The PDK used here is IHP SG13G2 with a modified .lib file: the timing, capacitance and power values were changed, while the .lef, .gds and wire RC files are unchanged. All results below are for the modified .lib, and differ from what the original PDK gives.

`config.mk`:
```
export PLATFORM = ihp-sg13g2
export DESIGN_NAME = pb_onehot_sequencer
export DESIGN_NICKNAME = d
export VERILOG_FILES = /design/src/rtl/pb_onehot_sequencer_pkg.sv /design/src/rtl/pb_bin2onehot.sv /design/src/rtl/pb_onehot_sequencer.sv
export SDC_FILE = /design/constraint.sdc
export NUM_CORES = 1
export LEC_CHECK = 0
export ABC_CLOCK_PERIOD_IN_PS = 6500
export BUFFER_PORTS_ARGS = -buffer_cell sg13g2_buf_4
export CORE_MARGIN = 20
export CORE_UTILIZATION = 39
export DETAILED_ROUTE_END_ITERATION = 16
export LIB_FILES = /design/modified/sg13g2_stdcell_typ_1p20V_25C.lib
export MAX_ROUTING_LAYER = Metal4
export PLACE_DENSITY = 0.54
export SLEW_MARGIN = 30
export SYNTH_ARGS = -nofsm -noshare
export SYNTH_HDL_FRONTEND = slang
export SYNTH_SLANG_ARGS = --single-unit
```
`constraint.sdc`:
```
create_clock -name i_clk -period 6.5 [get_ports i_clk]
set_input_delay 0.975 -clock i_clk [delete_from_list [all_inputs] [get_ports i_clk]]
set_output_delay 0.975 -clock i_clk [all_outputs]
set_load 0.005 [all_outputs]
```
`src/rtl/pb_onehot_sequencer_pkg.sv`:
```
// Shared types and constant helpers for the program-block sequencer.
package pb_onehot_sequencer_pkg;

  typedef enum logic [1:0] {
    StIdle = 2'd0,
    StRun  = 2'd1,
    StDone = 2'd2
  } state_e;

  function automatic int unsigned clog2(input int unsigned n);
    int unsigned r;
    r = 0;
    while ((32'd1 << r) < n) r++;
    return r;
  endfunction

endpackage

```
`src/rtl/pb_bin2onehot.sv`:
```
// Binary index to one-hot decoder; indices at or beyond N decode to all-zero.
module pb_bin2onehot #(
  parameter int unsigned N = 12,
  parameter int unsigned W = 4
) (
  input  logic [W-1:0] i_idx,
  output logic [N-1:0] o_onehot
);

  always_comb begin
    o_onehot = '0;
    for (int unsigned k = 0; k < N; k++) begin
      if (i_idx == W'(k)) o_onehot[k] = 1'b1;
    end
  end

endmodule

```
`src/rtl/pb_onehot_sequencer.sv`:
```
// Walks a configured chain of program blocks, driving a registered one-hot select bus
// that advances one iteration per step pulse.
module pb_onehot_sequencer
  import pb_onehot_sequencer_pkg::*;
#(
  parameter int unsigned MAX_NO_OF_PROGRAM_BLOCKS = 12,
  parameter int unsigned CNT_WIDTH                = 16,
  parameter int unsigned PB_IDX_WIDTH             = 4
) (
  input  logic                                i_clk,
  input  logic                                i_rst,
  input  logic                                i_cfg_we,
  input  logic [PB_IDX_WIDTH-1:0]             i_cfg_addr,
  input  logic [CNT_WIDTH-1:0]                i_cfg_len,
  input  logic [PB_IDX_WIDTH-1:0]             i_cfg_next,
  input  logic                                i_cfg_last,
  input  logic                                i_start,
  input  logic                                i_step,
  input  logic                                i_abort,
  output logic [MAX_NO_OF_PROGRAM_BLOCKS-1:0] o_s,
  output logic [PB_IDX_WIDTH-1:0]             o_pb_idx,
  output logic                                o_busy,
  output logic                                o_done,
  output logic                                o_err
);

  if (PB_IDX_WIDTH < clog2(MAX_NO_OF_PROGRAM_BLOCKS)) begin : g_bad_idx_width
    $error("PB_IDX_WIDTH too small for MAX_NO_OF_PROGRAM_BLOCKS");
  end

  // One extra bit so indices and the block count compare without truncation.
  localparam logic [PB_IDX_WIDTH:0] MaxPb = (PB_IDX_WIDTH + 1)'(MAX_NO_OF_PROGRAM_BLOCKS);

  logic [CNT_WIDTH-1:0]    r_len  [MAX_NO_OF_PROGRAM_BLOCKS];
  logic [PB_IDX_WIDTH-1:0] r_next [MAX_NO_OF_PROGRAM_BLOCKS];
  logic                    r_last [MAX_NO_OF_PROGRAM_BLOCKS];

  state_e                            r_state, w_state_d;
  logic [PB_IDX_WIDTH-1:0]           r_cur, w_cur_d;
  logic [CNT_WIDTH-1:0]              r_cnt, w_cnt_d;
  logic [MAX_NO_OF_PROGRAM_BLOCKS-1:0] r_s, w_onehot;
  logic                              r_done, w_done_d;
  logic                              r_err, w_err_d;
  logic                              w_cfg_addr_ok, w_cfg_ok;
  logic [PB_IDX_WIDTH-1:0]           w_succ;

  function automatic logic [CNT_WIDTH-1:0] f_load(input logic [CNT_WIDTH-1:0] len);
    return (len == '0) ? CNT_WIDTH'(1) : len;
  endfunction

  assign w_cfg_addr_ok = ({1'b0, i_cfg_addr} < MaxPb);
  assign w_cfg_ok      = i_cfg_we && (r_state != StRun) && w_cfg_addr_ok;
  assign w_succ        = r_next[r_cur];

  always_ff @(posedge i_clk) begin
    if (w_cfg_ok) begin
      r_len[i_cfg_addr]  <= i_cfg_len;
      r_next[i_cfg_addr] <= i_cfg_next;
      r_last[i_cfg_addr] <= i_cfg_last;
    end
  end

  always_comb begin
    w_state_d = r_state;
    w_cur_d   = r_cur;
    w_cnt_d   = r_cnt;
    w_done_d  = 1'b0;
    w_err_d   = r_err;
    if (i_abort) begin
      w_state_d = StIdle;
    end else if (i_start && (r_state != StRun)) begin
      w_state_d = StRun;
      w_cur_d   = '0;
      w_cnt_d   = f_load(r_len[0]);
      w_err_d   = 1'b0;
    end else if (i_step && (r_state == StRun)) begin
      if (r_cnt != CNT_WIDTH'(1)) begin
        w_cnt_d = r_cnt - CNT_WIDTH'(1);
      end else if (r_last[r_cur]) begin
        w_state_d = StDone;
        w_done_d  = 1'b1;
      end else if ({1'b0, w_succ} >= MaxPb) begin
        w_state_d = StDone;
        w_err_d   = 1'b1;
      end else begin
        w_cur_d = w_succ;
        w_cnt_d = f_load(r_len[w_succ]);
      end
    end
    // A rejected config write flags an error even if a start clears it this cycle.
    if (i_cfg_we && ((r_state == StRun) || !w_cfg_addr_ok)) w_err_d = 1'b1;
  end

  pb_bin2onehot #(
    .N(MAX_NO_OF_PROGRAM_BLOCKS),
    .W(PB_IDX_WIDTH)
  ) u_bin2onehot (
    .i_idx   (w_cur_d),
    .o_onehot(w_onehot)
  );

  always_ff @(posedge i_clk) begin
    if (i_rst) begin
      r_state <= StIdle;
      r_cur   <= '0;
      r_cnt   <= '0;
      r_s     <= '0;
      r_done  <= 1'b0;
      r_err   <= 1'b0;
    end else begin
      r_state <= w_state_d;
      r_cur   <= w_cur_d;
      r_cnt   <= w_cnt_d;
      r_s     <= (w_state_d == StRun) ? w_onehot : '0;
      r_done  <= w_done_d;
      r_err   <= w_err_d;
    end
  end

  assign o_s      = r_s;
  assign o_pb_idx = r_cur;
  assign o_busy   = (r_state == StRun);
  assign o_done   = r_done;
  assign o_err    = r_err;

endmodule

```
`ihp-sg13g2_excerpts/config.mk`:
```
# Excerpt of ihp-sg13g2/config.mk
# The design's config.mk overrides what is set with ?=.
export DONT_USE_CELLS += \
sg13g2_lgcp_1 \
sg13g2_sighold \
sg13g2_slgcp_1 \
sg13g2_dfrbp_2
export CORE_MARGIN ?= 17.5
export PLACE_DENSITY ?= 0.65
export MIN_ROUTING_LAYER    ?= Metal2
export MAX_ROUTING_LAYER    ?= Metal5
```
`ihp-sg13g2_excerpts/tech.lef`:
```
# Excerpt of ihp-sg13g2/lef/sg13g2_tech.lef
LAYER Metal2
  TYPE ROUTING ;
  DIRECTION VERTICAL ;
  PITCH 0.48 ;
  WIDTH 0.20 ;
END Metal2
LAYER Metal3
  TYPE ROUTING ;
  DIRECTION HORIZONTAL ;
  PITCH 0.42 ;
  WIDTH 0.20 ;
END Metal3
LAYER Metal4
  TYPE ROUTING ;
  DIRECTION VERTICAL ;
  PITCH 0.48 ;
  WIDTH 0.20 ;
END Metal4
LAYER Metal5
  TYPE ROUTING ;
  DIRECTION HORIZONTAL ;
  PITCH 0.42 ;
  WIDTH 0.20 ;
END Metal5
# Excerpt of ihp-sg13g2/lef/sg13g2_stdcell.lef
SITE CoreSite
  CLASS CORE ;
  SIZE 0.48 BY 3.78 ;
END CoreSite
```
`ihp-sg13g2_excerpts/setRC.tcl`:
```
# Excerpt of ihp-sg13g2/setRC.tcl
# Resistance in kohm and capacitance in pF, per um of wire. Final timing uses extracted values instead.
set_layer_rc -layer Metal2 -resistance 2.53519E-03 -capacitance 1.69121E-04
set_layer_rc -layer Metal3 -resistance 1.54329E-03 -capacitance 1.82832E-04
set_layer_rc -layer Metal4 -resistance 6.31424E-04 -capacitance 1.66454E-04
set_layer_rc -layer Metal5 -resistance 6.84051E-04 -capacitance 8.57431E-05
set_wire_rc -signal -resistance 2.07259E-03 -capacitance 1.73072E-04
set_wire_rc -clock -resistance 2.48603E-03 -capacitance 1.44812E-04
```
`ihp-sg13g2_excerpts/modified/cells.lib`:
```
/* modified .lib: these are not the original PDK's values */
/* Excerpt of the modified library that the flow read. Cells: for some kinds of gate, the type with
   the most instances after synthesis. Some cells of the worst setup path after synthesis are
   included. Delay tables are given for some arcs of that path, cut to the rows and columns near its
   slews and loads. Further tables are examples, with their first few index points only. Everything
   else is left out. */
/* /design/modified/sg13g2_stdcell_typ_1p20V_25C.lib (modified) */
library (sg13g2_stdcell_typ_1p20V_25C) {
  delay_model : table_lookup;
  capacitive_load_unit (1,pf);
  leakage_power_unit : "1pW";
  time_unit : "1ns";
  voltage_unit : "1V";
  nom_voltage : 1.2;
  power_lut_template (POWER_7x7ds1) {
    variable_1 : input_transition_time;
    variable_2 : total_output_net_capacitance;
  }
  lu_table_template (TIMING_DELAY_7x7ds1) {
    variable_1 : input_net_transition;
    variable_2 : total_output_net_capacitance;
  }
  power_lut_template (passive_POWER_7x1ds1) {
    variable_1 : input_transition_time;
  }
  cell (sg13g2_a21oi_1) {
    area : 9.072;
    cell_leakage_power : 145.386;
    pin (Y) {
      direction : "output";
      function : "!((A1*A2)+B1)";
      timing () {
        related_pin : "A2";
        timing_sense : negative_unate;
        timing_type : combinational;
        cell_rise (TIMING_DELAY_7x7ds1) {
          index_1 ("0.0966, 0.174");
          index_2 ("0.001, 0.0234");
          values ( \
            "0.0739808, 0.195477", \
            "0.089121, 0.220254" \
          );
        }
      }
    }
    pin (A1) {
      direction : "input";
      capacitance : 0.00277281;
    }
    pin (A2) {
      direction : "input";
      capacitance : 0.00280553;
    }
    pin (B1) {
      direction : "input";
      capacitance : 0.00264803;
    }
  }
  cell (sg13g2_and2_1) {
    area : 9.072;
    cell_leakage_power : 169.26;
    pin (X) {
      direction : "output";
      function : "(A*B)";
      timing () {
        related_pin : "A";
        timing_sense : positive_unate;
        timing_type : combinational;
        cell_rise (TIMING_DELAY_7x7ds1) {
          index_1 ("0.0186, 0.0966");
          index_2 ("0.001, 0.0234, 0.039");
          values ( \
            "0.0596677, 0.121574, 0.160907", \
            "0.0886385, 0.151421, 0.190685" \
          );
        }
      }
    }
    pin (A) {
      direction : "input";
      capacitance : 0.00284767;
    }
    pin (B) {
      direction : "input";
      capacitance : 0.00284045;
    }
  }
  cell (sg13g2_buf_1) {
    area : 7.2576;
    cell_leakage_power : 170.991;
    pin (X) {
      direction : "output";
      function : "A";
      internal_power () {
        related_pin : "A";
        rise_power (POWER_7x7ds1) {
          index_1 ("0.0186, 0.0966");
          index_2 ("0.001, 0.0234, 0.039");
          values ( \
            "0.00571442, 0.00612442, 0.00611389", \
            "0.00544305, 0.00577911, 0.00585591" \
          );
        }
      }
    }
    pin (A) {
      direction : "input";
      capacitance : 0.00305558;
    }
  }
  cell (sg13g2_buf_16) {
    area : 45.36;
    pin (X) {
      direction : "output";
      function : "A";
      timing () {
        related_pin : "A";
        timing_sense : positive_unate;
        timing_type : combinational;
        cell_rise (TIMING_DELAY_7x7ds1) {
          index_1 ("0.0186, 0.0966, 0.174");
          index_2 ("0.001, 0.3744");
          values ( \
            "0.0811559, 0.188416", \
            "0.135735, 0.244725", \
            "0.171138, 0.283052" \
          );
        }
      }
    }
    pin (A) {
      direction : "input";
      capacitance : 0.0230174;
    }
  }
  cell (sg13g2_dfrbpq_1) {
    area : 48.9888;
    cell_leakage_power : 484.99;
    pin (Q) {
      direction : "output";
      function : "IQ";
      timing () {
        related_pin : "CLK";
        timing_sense : non_unate;
        timing_type : rising_edge;
        cell_rise (TIMING_DELAY_7x7ds1) {
          index_1 ("0.0186, 0.0966");
          index_2 ("0.0234, 0.039");
          values ( \
            "0.225987, 0.270169", \
            "0.264896, 0.309197" \
          );
        }
      }
    }
    pin (CLK) {
      direction : "input";
      capacitance : 0.00357289;
      internal_power () {
        rise_power (passive_POWER_7x1ds1) {
          index_1 ("0.0186, 0.0966");
          values ( \
            "0.00773276, 0.00746235" \
          );
        }
      }
    }
    pin (D) {
      direction : "input";
      capacitance : 0.00183131;
    }
    pin (RESET_B) {
      direction : "input";
      capacitance : 0.00656179;
    }
    ff (IQ,IQN) {
      clear : "RESET_B'";
      clocked_on : "CLK";
      next_state : "D";
    }
  }
  cell (sg13g2_inv_1) {
    area : 5.4432;
    cell_leakage_power : 77.4939;
    pin (Y) {
      direction : "output";
      function : "!(A)";
    }
    pin (A) {
      direction : "input";
      capacitance : 0.00375636;
    }
  }
  cell (sg13g2_inv_8) {
    area : 18.144;
    pin (Y) {
      direction : "output";
      function : "!(A)";
      timing () {
        related_pin : "A";
        timing_sense : negative_unate;
        timing_type : combinational;
        cell_rise (TIMING_DELAY_7x7ds1) {
          index_1 ("0.0186, 0.0966, 0.174");
          index_2 ("0.001, 0.1872");
          values ( \
            "0.0187815, 0.0973221", \
            "0.034557, 0.146067", \
            "0.0420938, 0.184762" \
          );
        }
      }
    }
    pin (A) {
      direction : "input";
      capacitance : 0.0294104;
    }
  }
  cell (sg13g2_mux2_1) {
    area : 18.144;
    cell_leakage_power : 204.461;
    pin (X) {
      direction : "output";
      function : "(!S*A0)+(S*A1)";
      timing () {
        related_pin : "A1";
        timing_sense : positive_unate;
        timing_type : combinational;
        cell_fall (TIMING_DELAY_7x7ds1) {
          index_1 ("0.0186, 0.0966");
          index_2 ("0.001, 0.0234, 0.039");
          values ( \
            "0.108633, 0.19238, 0.234399", \
            "0.144116, 0.228969, 0.271207" \
          );
        }
      }
      internal_power () {
        related_pin : "S";
        rise_power (POWER_7x7ds1) {
          index_1 ("0.0186, 0.0966, 0.174");
          index_2 ("0.001, 0.0234, 0.039");
          values ( \
            "0.00971214, 0.0101194, 0.0101488", \
            "0.00961441, 0.010001, 0.0100635", \
            "0.00958103, 0.00989186, 0.00995777" \
          );
        }
      }
    }
    pin (A0) {
      direction : "input";
      capacitance : 0.00380935;
    }
    pin (A1) {
      direction : "input";
      capacitance : 0.00395192;
    }
    pin (S) {
      direction : "input";
      capacitance : 0.00691892;
    }
  }
  cell (sg13g2_nand2_1) {
    area : 7.2576;
    cell_leakage_power : 113.744;
    pin (Y) {
      direction : "output";
      function : "!(A*B)";
    }
    pin (A) {
      direction : "input";
      capacitance : 0.00297251;
    }
    pin (B) {
      direction : "input";
      capacitance : 0.00306746;
    }
  }
  cell (sg13g2_nand4_1) {
    area : 10.8864;
    pin (Y) {
      direction : "output";
      function : "!(A*B*C*D)";
      timing () {
        related_pin : "D";
        timing_sense : negative_unate;
        timing_type : combinational;
        cell_fall (TIMING_DELAY_7x7ds1) {
          index_1 ("0.0186, 0.0966, 0.174");
          index_2 ("0.001, 0.0234, 0.039");
          values ( \
            "0.109502, 0.344375, 0.506139", \
            "0.143608, 0.38278, 0.545021", \
            "0.16698, 0.413736, 0.576687" \
          );
        }
      }
    }
    pin (A) {
      direction : "input";
      capacitance : 0.00295716;
    }
    pin (B) {
      direction : "input";
      capacitance : 0.00310065;
    }
    pin (C) {
      direction : "input";
      capacitance : 0.00311994;
    }
    pin (D) {
      direction : "input";
      capacitance : 0.00308932;
    }
  }
  cell (sg13g2_nor2_1) {
    area : 7.2576;
    cell_leakage_power : 70.485;
    pin (Y) {
      direction : "output";
      function : "!(A+B)";
      timing () {
        related_pin : "A";
        timing_sense : negative_unate;
        timing_type : combinational;
        cell_fall (TIMING_DELAY_7x7ds1) {
          index_1 ("0.0186, 0.0966, 0.174");
          index_2 ("0.001, 0.0234");
          values ( \
            "0.0238896, 0.0728265", \
            "0.0488649, 0.117085", \
            "0.0631873, 0.150713" \
          );
        }
      }
    }
    pin (A) {
      direction : "input";
      capacitance : 0.00419614;
    }
    pin (B) {
      direction : "input";
      capacitance : 0.0040283;
    }
  }
  cell (sg13g2_o21ai_1) {
    area : 9.072;
    cell_leakage_power : 172.23;
    pin (Y) {
      direction : "output";
      function : "!((A1+A2)*B1)";
      timing () {
        related_pin : "A1";
        timing_sense : negative_unate;
        timing_type : combinational;
        cell_rise (TIMING_DELAY_7x7ds1) {
          index_1 ("0.0186, 0.0966");
          index_2 ("0.001, 0.0234, 0.039");
          values ( \
            "0.0675099, 0.225863, 0.334294", \
            "0.0963018, 0.258592, 0.367309" \
          );
        }
      }
    }
    pin (A1) {
      direction : "input";
      capacitance : 0.00445045;
    }
    pin (A2) {
      direction : "input";
      capacitance : 0.00440959;
    }
    pin (B1) {
      direction : "input";
      capacitance : 0.00423671;
    }
  }
  cell (sg13g2_or3_1) {
    area : 12.7008;
    cell_leakage_power : 95.0999;
    pin (X) {
      direction : "output";
      function : "(A+B+C)";
      timing () {
        related_pin : "A";
        timing_sense : positive_unate;
        timing_type : combinational;
        cell_rise (TIMING_DELAY_7x7ds1) {
          index_1 ("0.0186, 0.0966");
          index_2 ("0.001, 0.0234");
          values ( \
            "0.0794044, 0.162602", \
            "0.129694, 0.213377" \
          );
        }
      }
    }
    pin (A) {
      direction : "input";
      capacitance : 0.00277583;
    }
    pin (B) {
      direction : "input";
      capacitance : 0.00270456;
    }
    pin (C) {
      direction : "input";
      capacitance : 0.0025713;
    }
  }
  cell (sg13g2_tiehi) {
    area : 7.2576;
    cell_leakage_power : 67.3567;
    pin (L_HI) {
      direction : "output";
      function : "1";
    }
  }
  cell (sg13g2_xor2_1) {
    area : 14.5152;
    cell_leakage_power : 155.246;
    pin (X) {
      direction : "output";
      function : "(A^B)";
      timing () {
        related_pin : "A";
        timing_sense : non_unate;
        timing_type : combinational;
        cell_rise (TIMING_DELAY_7x7ds1) {
          index_1 ("0.0186, 0.0966");
          index_2 ("0.001, 0.0234");
          values ( \
            "0.0833912, 0.270747", \
            "0.124022, 0.317749" \
          );
        }
      }
    }
    pin (A) {
      direction : "input";
      capacitance : 0.00654961;
    }
    pin (B) {
      direction : "input";
      capacitance : 0.0058546;
    }
  }
}
```
The following results are with the modified .lib, not the original.
Word-level counts from Yosys, hierarchy flattened
Memory sizes are Yosys's and may differ from the RTL's. A register that Yosys moved wholly into a read port is not among the register bits.
Index checks and enable logic that the tools add are counted.
Cells by class
  add/sub/neg operators: 1
  magnitude comparators: 2
  equal/unequal tests: 20
  muxes and demuxes: 43
  bitwise logic cells: 3
  reductions and logical operators: 17
Operator list (count)
  2-to-1 mux 16 bit: 7
  zero test 16 bit: 2
  2-to-1 mux 4 bit: 8
  2-to-1 mux 1 bit: 22
  == test 4 x 3 -> 1 bit (second input constant): 4
  == test 4 bit (second input constant): 4
  inequality test 16 x 1 -> 1 bit (second input constant): 1
  subtractor 16 x 1 -> 16 bit (second input constant): 1
  2-to-1 mux 2 bit: 6
  == test 4 x 2 -> 1 bit (second input constant): 2
  inequality test 3 x 2 -> 1 bit (second input constant): 2
  inequality test 3 bit (second input constant): 2
  nonzero test 3 bit: 2
  logical AND 1 bit: 5
  AND reduction 5 bit: 1
  OR reduction 5 bit: 1
  == test 2 x 1 -> 1 bit (second input constant): 2
  == test 4 x 1 -> 1 bit (second input constant): 1
  greater-or-equal comparator 4 bit (second input constant): 1
  zero test 4 bit: 1
  < comparator 4 bit (second input constant): 1
  inequality test 2 x 1 -> 1 bit (second input constant): 2
  AND reduction 4 bit: 1
  NOT 1 bit: 3
  other kinds (4): 4
Storage, ports and cells
  bits in registers: 36
  memory bits (writable): 252
  output and inout bits: 19
  word-level logic and storage cells: 95
  memories: 3
Memories
  r_len: depth 12, width 16, read ports 2, clocked after memory_dff 0, wr ports 1, line pb_onehot_sequencer.sv:34  | logic [CNT_WIDTH-1:0] r_len [MAX_NO_OF_PROGRAM_BLOCKS];
  r_next: depth 12, width 4, read ports 1, clocked after memory_dff 1, wr ports 1, line pb_onehot_sequencer.sv:35  | logic [PB_IDX_WIDTH-1:0] r_next [MAX_NO_OF_PROGRAM_BLOCKS];
  r_last: depth 12, width 1, read ports 1, clocked after memory_dff 1, wr ports 1, line pb_onehot_sequencer.sv:36  | logic r_last [MAX_NO_OF_PROGRAM_BLOCKS];

Depth between registers and ports, before layout
  depth in word-level cells: 10
  gate-level depth with buffers: 14
  mapped depth without buffers: 10

Hierarchy
A second synthesis with hierarchy kept.
Unflattened totals
  cells, all modules: 1030
  area, all modules: 25223.1 um^2
By module, submodules not included
  pb_onehot_sequencer: instances 1, cells an instance 1013, area an instance 25068.9 um^2, seq. area each 14108.8 um^2
  pb_bin2onehot: instances 1, cells an instance 17, area an instance 154.2 um^2, seq. area each 0.0 um^2

Worst setup path after synthesis
No wires, ideal clock.
  path kind: reg2reg
  from: reg o_pb_idx[2] (netlist name)
  to: reg r_cnt[0]
  data arrival time: 2.251 ns
  data required time: 6.374 ns
  slack: 4.123 ns
  cell stages (with the launch flop): 15
  buffers on the path: 4
  path through: dfrbpq_1 buf_16 buf_8 mux2_1 mux4_1 mux2_1 buf_8 inv_8 buf_8 nor2_1 a221oi_1 nand4_1 a221oi_1 nand4_1 a21oi_1
RTL lines
  to (signal assigned): line pb_onehot_sequencer.sv:113  | r_cnt <= w_cnt_d;
  to (decl): line pb_onehot_sequencer.sv:40  | logic [CNT_WIDTH-1:0] r_cnt, w_cnt_d;

The excerpt's cells in the synthesized netlist
Instances and area
  dfrbpq_1: count 288, area 14108.8 um^2
  mux2_1: count 286, area 5189.2 um^2
  buf_1: count 65, area 471.7 um^2
  nand2_1: count 48, area 348.4 um^2
  nor2_1: count 47, area 341.1 um^2
  a21oi_1: count 37, area 335.7 um^2
  o21ai_1: count 24, area 217.7 um^2
  inv_1: count 24, area 130.6 um^2
  and2_1: count 10, area 90.7 um^2
  or3_1: count 7, area 88.9 um^2
  nand4_1: count 6, area 65.3 um^2
  buf_16: count 3, area 136.1 um^2
  xor2_1: count 3, area 43.5 um^2
  inv_8: count 1, area 18.1 um^2
  tiehi: count 1, area 7.3 um^2
  other types (26): count 233, area 4005.8 um^2
  total: count 1083, area 25599.0 um^2

Slew, load and delay along the worst setup path after synthesis
No wires, ideal clock.
Start of the path
  path kind: reg2reg
  launch clock arrival: 0.0000 ns
Arcs
  dfrbpq_1: timing arc CLK to Q, edges rise to rise, input transition 0.0000 ns, output load 0.0284 pF, cell delay 0.2309 ns
  buf_16: timing arc A to X, edges rise to rise, input transition 0.1256 ns, output load 0.0536 pF, cell delay 0.1645 ns
  buf_8: timing arc A to X, edges rise to rise, input transition 0.0464 ns, output load 0.1020 pF, cell delay 0.1582 ns
  mux2_1: timing arc S to X, edges rise to fall, input transition 0.0928 ns, output load 0.0038 pF, cell delay 0.2002 ns
  mux4_1: timing arc A3 to X, edges fall to fall, input transition 0.0424 ns, output load 0.0039 pF, cell delay 0.2144 ns
  mux2_1: timing arc A1 to X, edges fall to fall, input transition 0.0463 ns, output load 0.0114 pF, cell delay 0.1602 ns
  buf_8: timing arc A to X, edges fall to fall, input transition 0.0663 ns, output load 0.0916 pF, cell delay 0.1711 ns
  inv_8: timing arc A to Y, edges fall to rise, input transition 0.0731 ns, output load 0.0507 pF, cell delay 0.0569 ns
  buf_8: timing arc A to X, edges rise to rise, input transition 0.0483 ns, output load 0.0584 pF, cell delay 0.1346 ns
  nor2_1: timing arc A to Y, edges rise to fall, input transition 0.0626 ns, output load 0.0027 pF, cell delay 0.0426 ns
  a221oi_1: timing arc A2 to Y, edges fall to rise, input transition 0.0344 ns, output load 0.0061 pF, cell delay 0.1512 ns
  nand4_1: timing arc D to Y, edges rise to fall, input transition 0.1292 ns, output load 0.0027 pF, cell delay 0.1720 ns
  a221oi_1: timing arc A2 to Y, edges fall to rise, input transition 0.0995 ns, output load 0.0032 pF, cell delay 0.1509 ns
  nand4_1: timing arc D to Y, edges rise to fall, input transition 0.1012 ns, output load 0.0028 pF, cell delay 0.1639 ns
  a21oi_1: timing arc A2 to Y, edges fall to rise, input transition 0.1000 ns, output load 0.0018 pF, cell delay 0.0791 ns
At the end point
  data arrival time: 2.2506 ns
  data required time: 6.3740 ns
  slack: 4.1234 ns

The following results are with the modified .lib, not the original.
==> impl_metrics.ini <==
[pwr]
power_density_nw_per_um2 = 157
switching_share = 0.261
power.internal_mw = 3.48
net-switching-power_mw = 1.23
clockPowerShare = 0.349
peakVddDrop_uv = 1590
p_leak_nw = 2720
comb_power_share = 0.183
pwr-share-seq = 0.468
power_mw = 4.71

[clock_tree]
clk-insertion-delay-late_ns = 0.54
postCtsSetupBuffers = 0
path_clk_slew_ns = 0.04
tritoncts = built
cts_buffers = 45
htreeDepth = 3
cts_root_buf = buf_8
cts_max_path_buffers = 3
cts_sinks = 288
cts-hold-fix-buffers = 0
cts_resized = 0

[timing]
max_slew_margin = 0.624
period_share = 0.680
clock.fmax_ghz = 0.226
setup_viol = 0
setup_ws_ns = 2.08
fin_skew_ns = 0.0163
rsz0062_at_grt = no
drv_fanout = 0
final.min_clock_period_ns = 4.42
hold_viol_final = 0
worst_pin_slew_ns = 0.943
drv_slew = 0
fin_setup_tns_ns = 0

[global_routing]
overflow = 0
antenna_found_initial = 0
grt_usage = 0.106
grt_pass1_vias = 9988
grt_pass1_wl_um = 76400
grt_max_degree = 9

[die]
die_h_um = 296
die_x_um = 296
design.core.area_sq_um = 64800
rows = 67
io_pins = 50
die_area_sq_um = 87700
tap_cells = 0
start_util = 0.395

[critical_path]
reg2reg_slack_ns = 2.08
arrival_ns = 4.83
crit_path_max_fanout = 8
crit_path_end = r_cnt[0]$_SDFFE_PP0P_
startpoint = o_pb_idx[2]$_SDFF_PP0_
critPathRequiredTime_ns = 6.91
r2r-start = o_pb_idx[2]$_SDFF_PP0_
reg2reg_to = r_cnt[0]$_SDFFE_PP0P_
crit_type = register to register
endpoint_kind = register
r2r_cells = 14
startpoint_type = register

[placement]
gp_congestion = 0.622
portBuffers = 49
hpwlAfterDp_um = 38800
dp_slack_ns = 2.02

[synthesis]
ys_types = 41
synthCells = 1083
synthTopCellsByCount = dfrbpq_1, mux2_1, buf_1, mux4_1, nand2_1
ys_seq_area_frac = 0.551
yosysWarnings = 1
synth_top_area_cell = dfrbpq_1
yosys-top-cells-area = dfrbpq_1, mux2_1, mux4_1, buf_1, nand2_1
yosysMostFrequentCell = dfrbpq_1
synth_seq_cells = 288
syn_area_per_cell_sq_um = 23.6
synth_top_area_share = 0.551
syn_area_sq_um = 25600
synthFlopType = dfrbpq_1

[flow_run]
cap_violations = 0

[drt]
firstDrtPassIters = 4
drcViolationCount = 0
viasPerCell = 6.05
post_drt_wl_per_cell_um = 34.7
num_vias = 8875
drt-total-wl_um = 50800
ant_nets = 0
drtIter0Drc = 387

[cells_and_area]
nNetsFinal = 1496
area_growth_pct = 17.4
drive_above_1_share = 0.0757
utilization = 0.464
n_antenna_cell = 0

[hold_path]
hp-class = register to register

[status]
status = complete, no violations
## flip-flops by register name (all words and copies together) (netlist names)
signal and flops:
r_cnt 16, o_err 1, o_done 1, r_state 2
o_s 12, r_last 12, o_pb_idx 4, r_len 192
r_next 48
## power groups by stage
stage	sequential [mW]	combinational [mW]	clock, mW
after floorplan	2.16	0.706	0
after global placement	2.23	0.857	0
after detailed placement	2.23	0.860	0
after CTS	2.21	0.868	1.66
after global routing	2.23	0.939	1.72
final	2.20	0.862	1.64
## critical path, stage by stage, from the launching register on
cell      delay (ns)
dfrbpq_1        0.28
buf_1           0.50
buf_1           0.54
mux4_1          0.37
mux2_1          0.15
a21oi_1         0.29
buf_1           0.56
buf_1           0.38
buf_1           0.41
mux4_1          0.24
nor2_1          0.09
a21o_1          0.09
and4_1          0.14
nand4_1         0.16
a21oi_1         0.09
## per-stage QoR
stage | hold WS [ns] | cell area [sq um] | instances
final | 0.332 | 30100 | 1467
after global routing | 0.355 | 30100 | 1467
after CTS | 0.332 | 30100 | 1467
after detailed placement | 0.319 | 28000 | 1418
after global placement | 0.314 | 28000 | 1418
after floorplan | 0.297 | 27700 | 1370
## cells by family after synthesis
logic type	count (synthesis)	share of synthesized area
other cells	1	0.000284
simple gates	226	0.0797
compound gates	105	0.0442
xor+xnor	5	0.00284
buf+inv	124	0.0476
flops	288	0.551
mux	334	0.274
## layout by cell type (no fill, tap or decap), types with 37 or more instances in the layout
cell and n:
dfrbpq_1 288, nand2_1 48, buf_16 40, tiehi 288, mux4_1 48, buf_4 49
nor2_1 47, buf_1 95, a21oi_1 37, mux2_1 286
## per-layer routing
metal   up-vias  GRT usage  routed length [um]
Metal5        -          -                   0
Metal4        0    0.00131                 612
Metal3       75      0.143               26500
Metal2     4118      0.162               23700
Metal1     4682          -                   -
## final cells by class
| class | instances | area (sq um) |
|---|---|---|
| Clock buffer | 49 | 2030 |
| Fill cell | 3624 | 34700 |
| Inverter | 27 | 167 |
| Multi-Input combinational cell | 670 | 10300 |
| Sequential cell | 288 | 14100 |
| Tie cell | 288 | 2090 |
| Timing Repair Buffer | 145 | 1410 |
## worst min-delay path by stage
stage                             end              startpoint  cells past startpoint
2_1_floorplan   r_state[0]$_SDFF_PP0_   r_state[0]$_SDFF_PP0_                      2
5_1_grt        r_len[7][15]$_DFFE_PP_  r_len[7][15]$_DFFE_PP_                      1
4_1_cts         r_state[0]$_SDFF_PP0_   r_state[0]$_SDFF_PP0_                      2
3_5_place_dp    r_state[0]$_SDFF_PP0_   r_state[0]$_SDFF_PP0_                      2
3_3_place_gp    r_state[0]$_SDFF_PP0_   r_state[0]$_SDFF_PP0_                      2
6_report        r_state[0]$_SDFF_PP0_   r_state[0]$_SDFF_PP0_                      2
No activity file was read; power rests on OpenSTA's default activity.
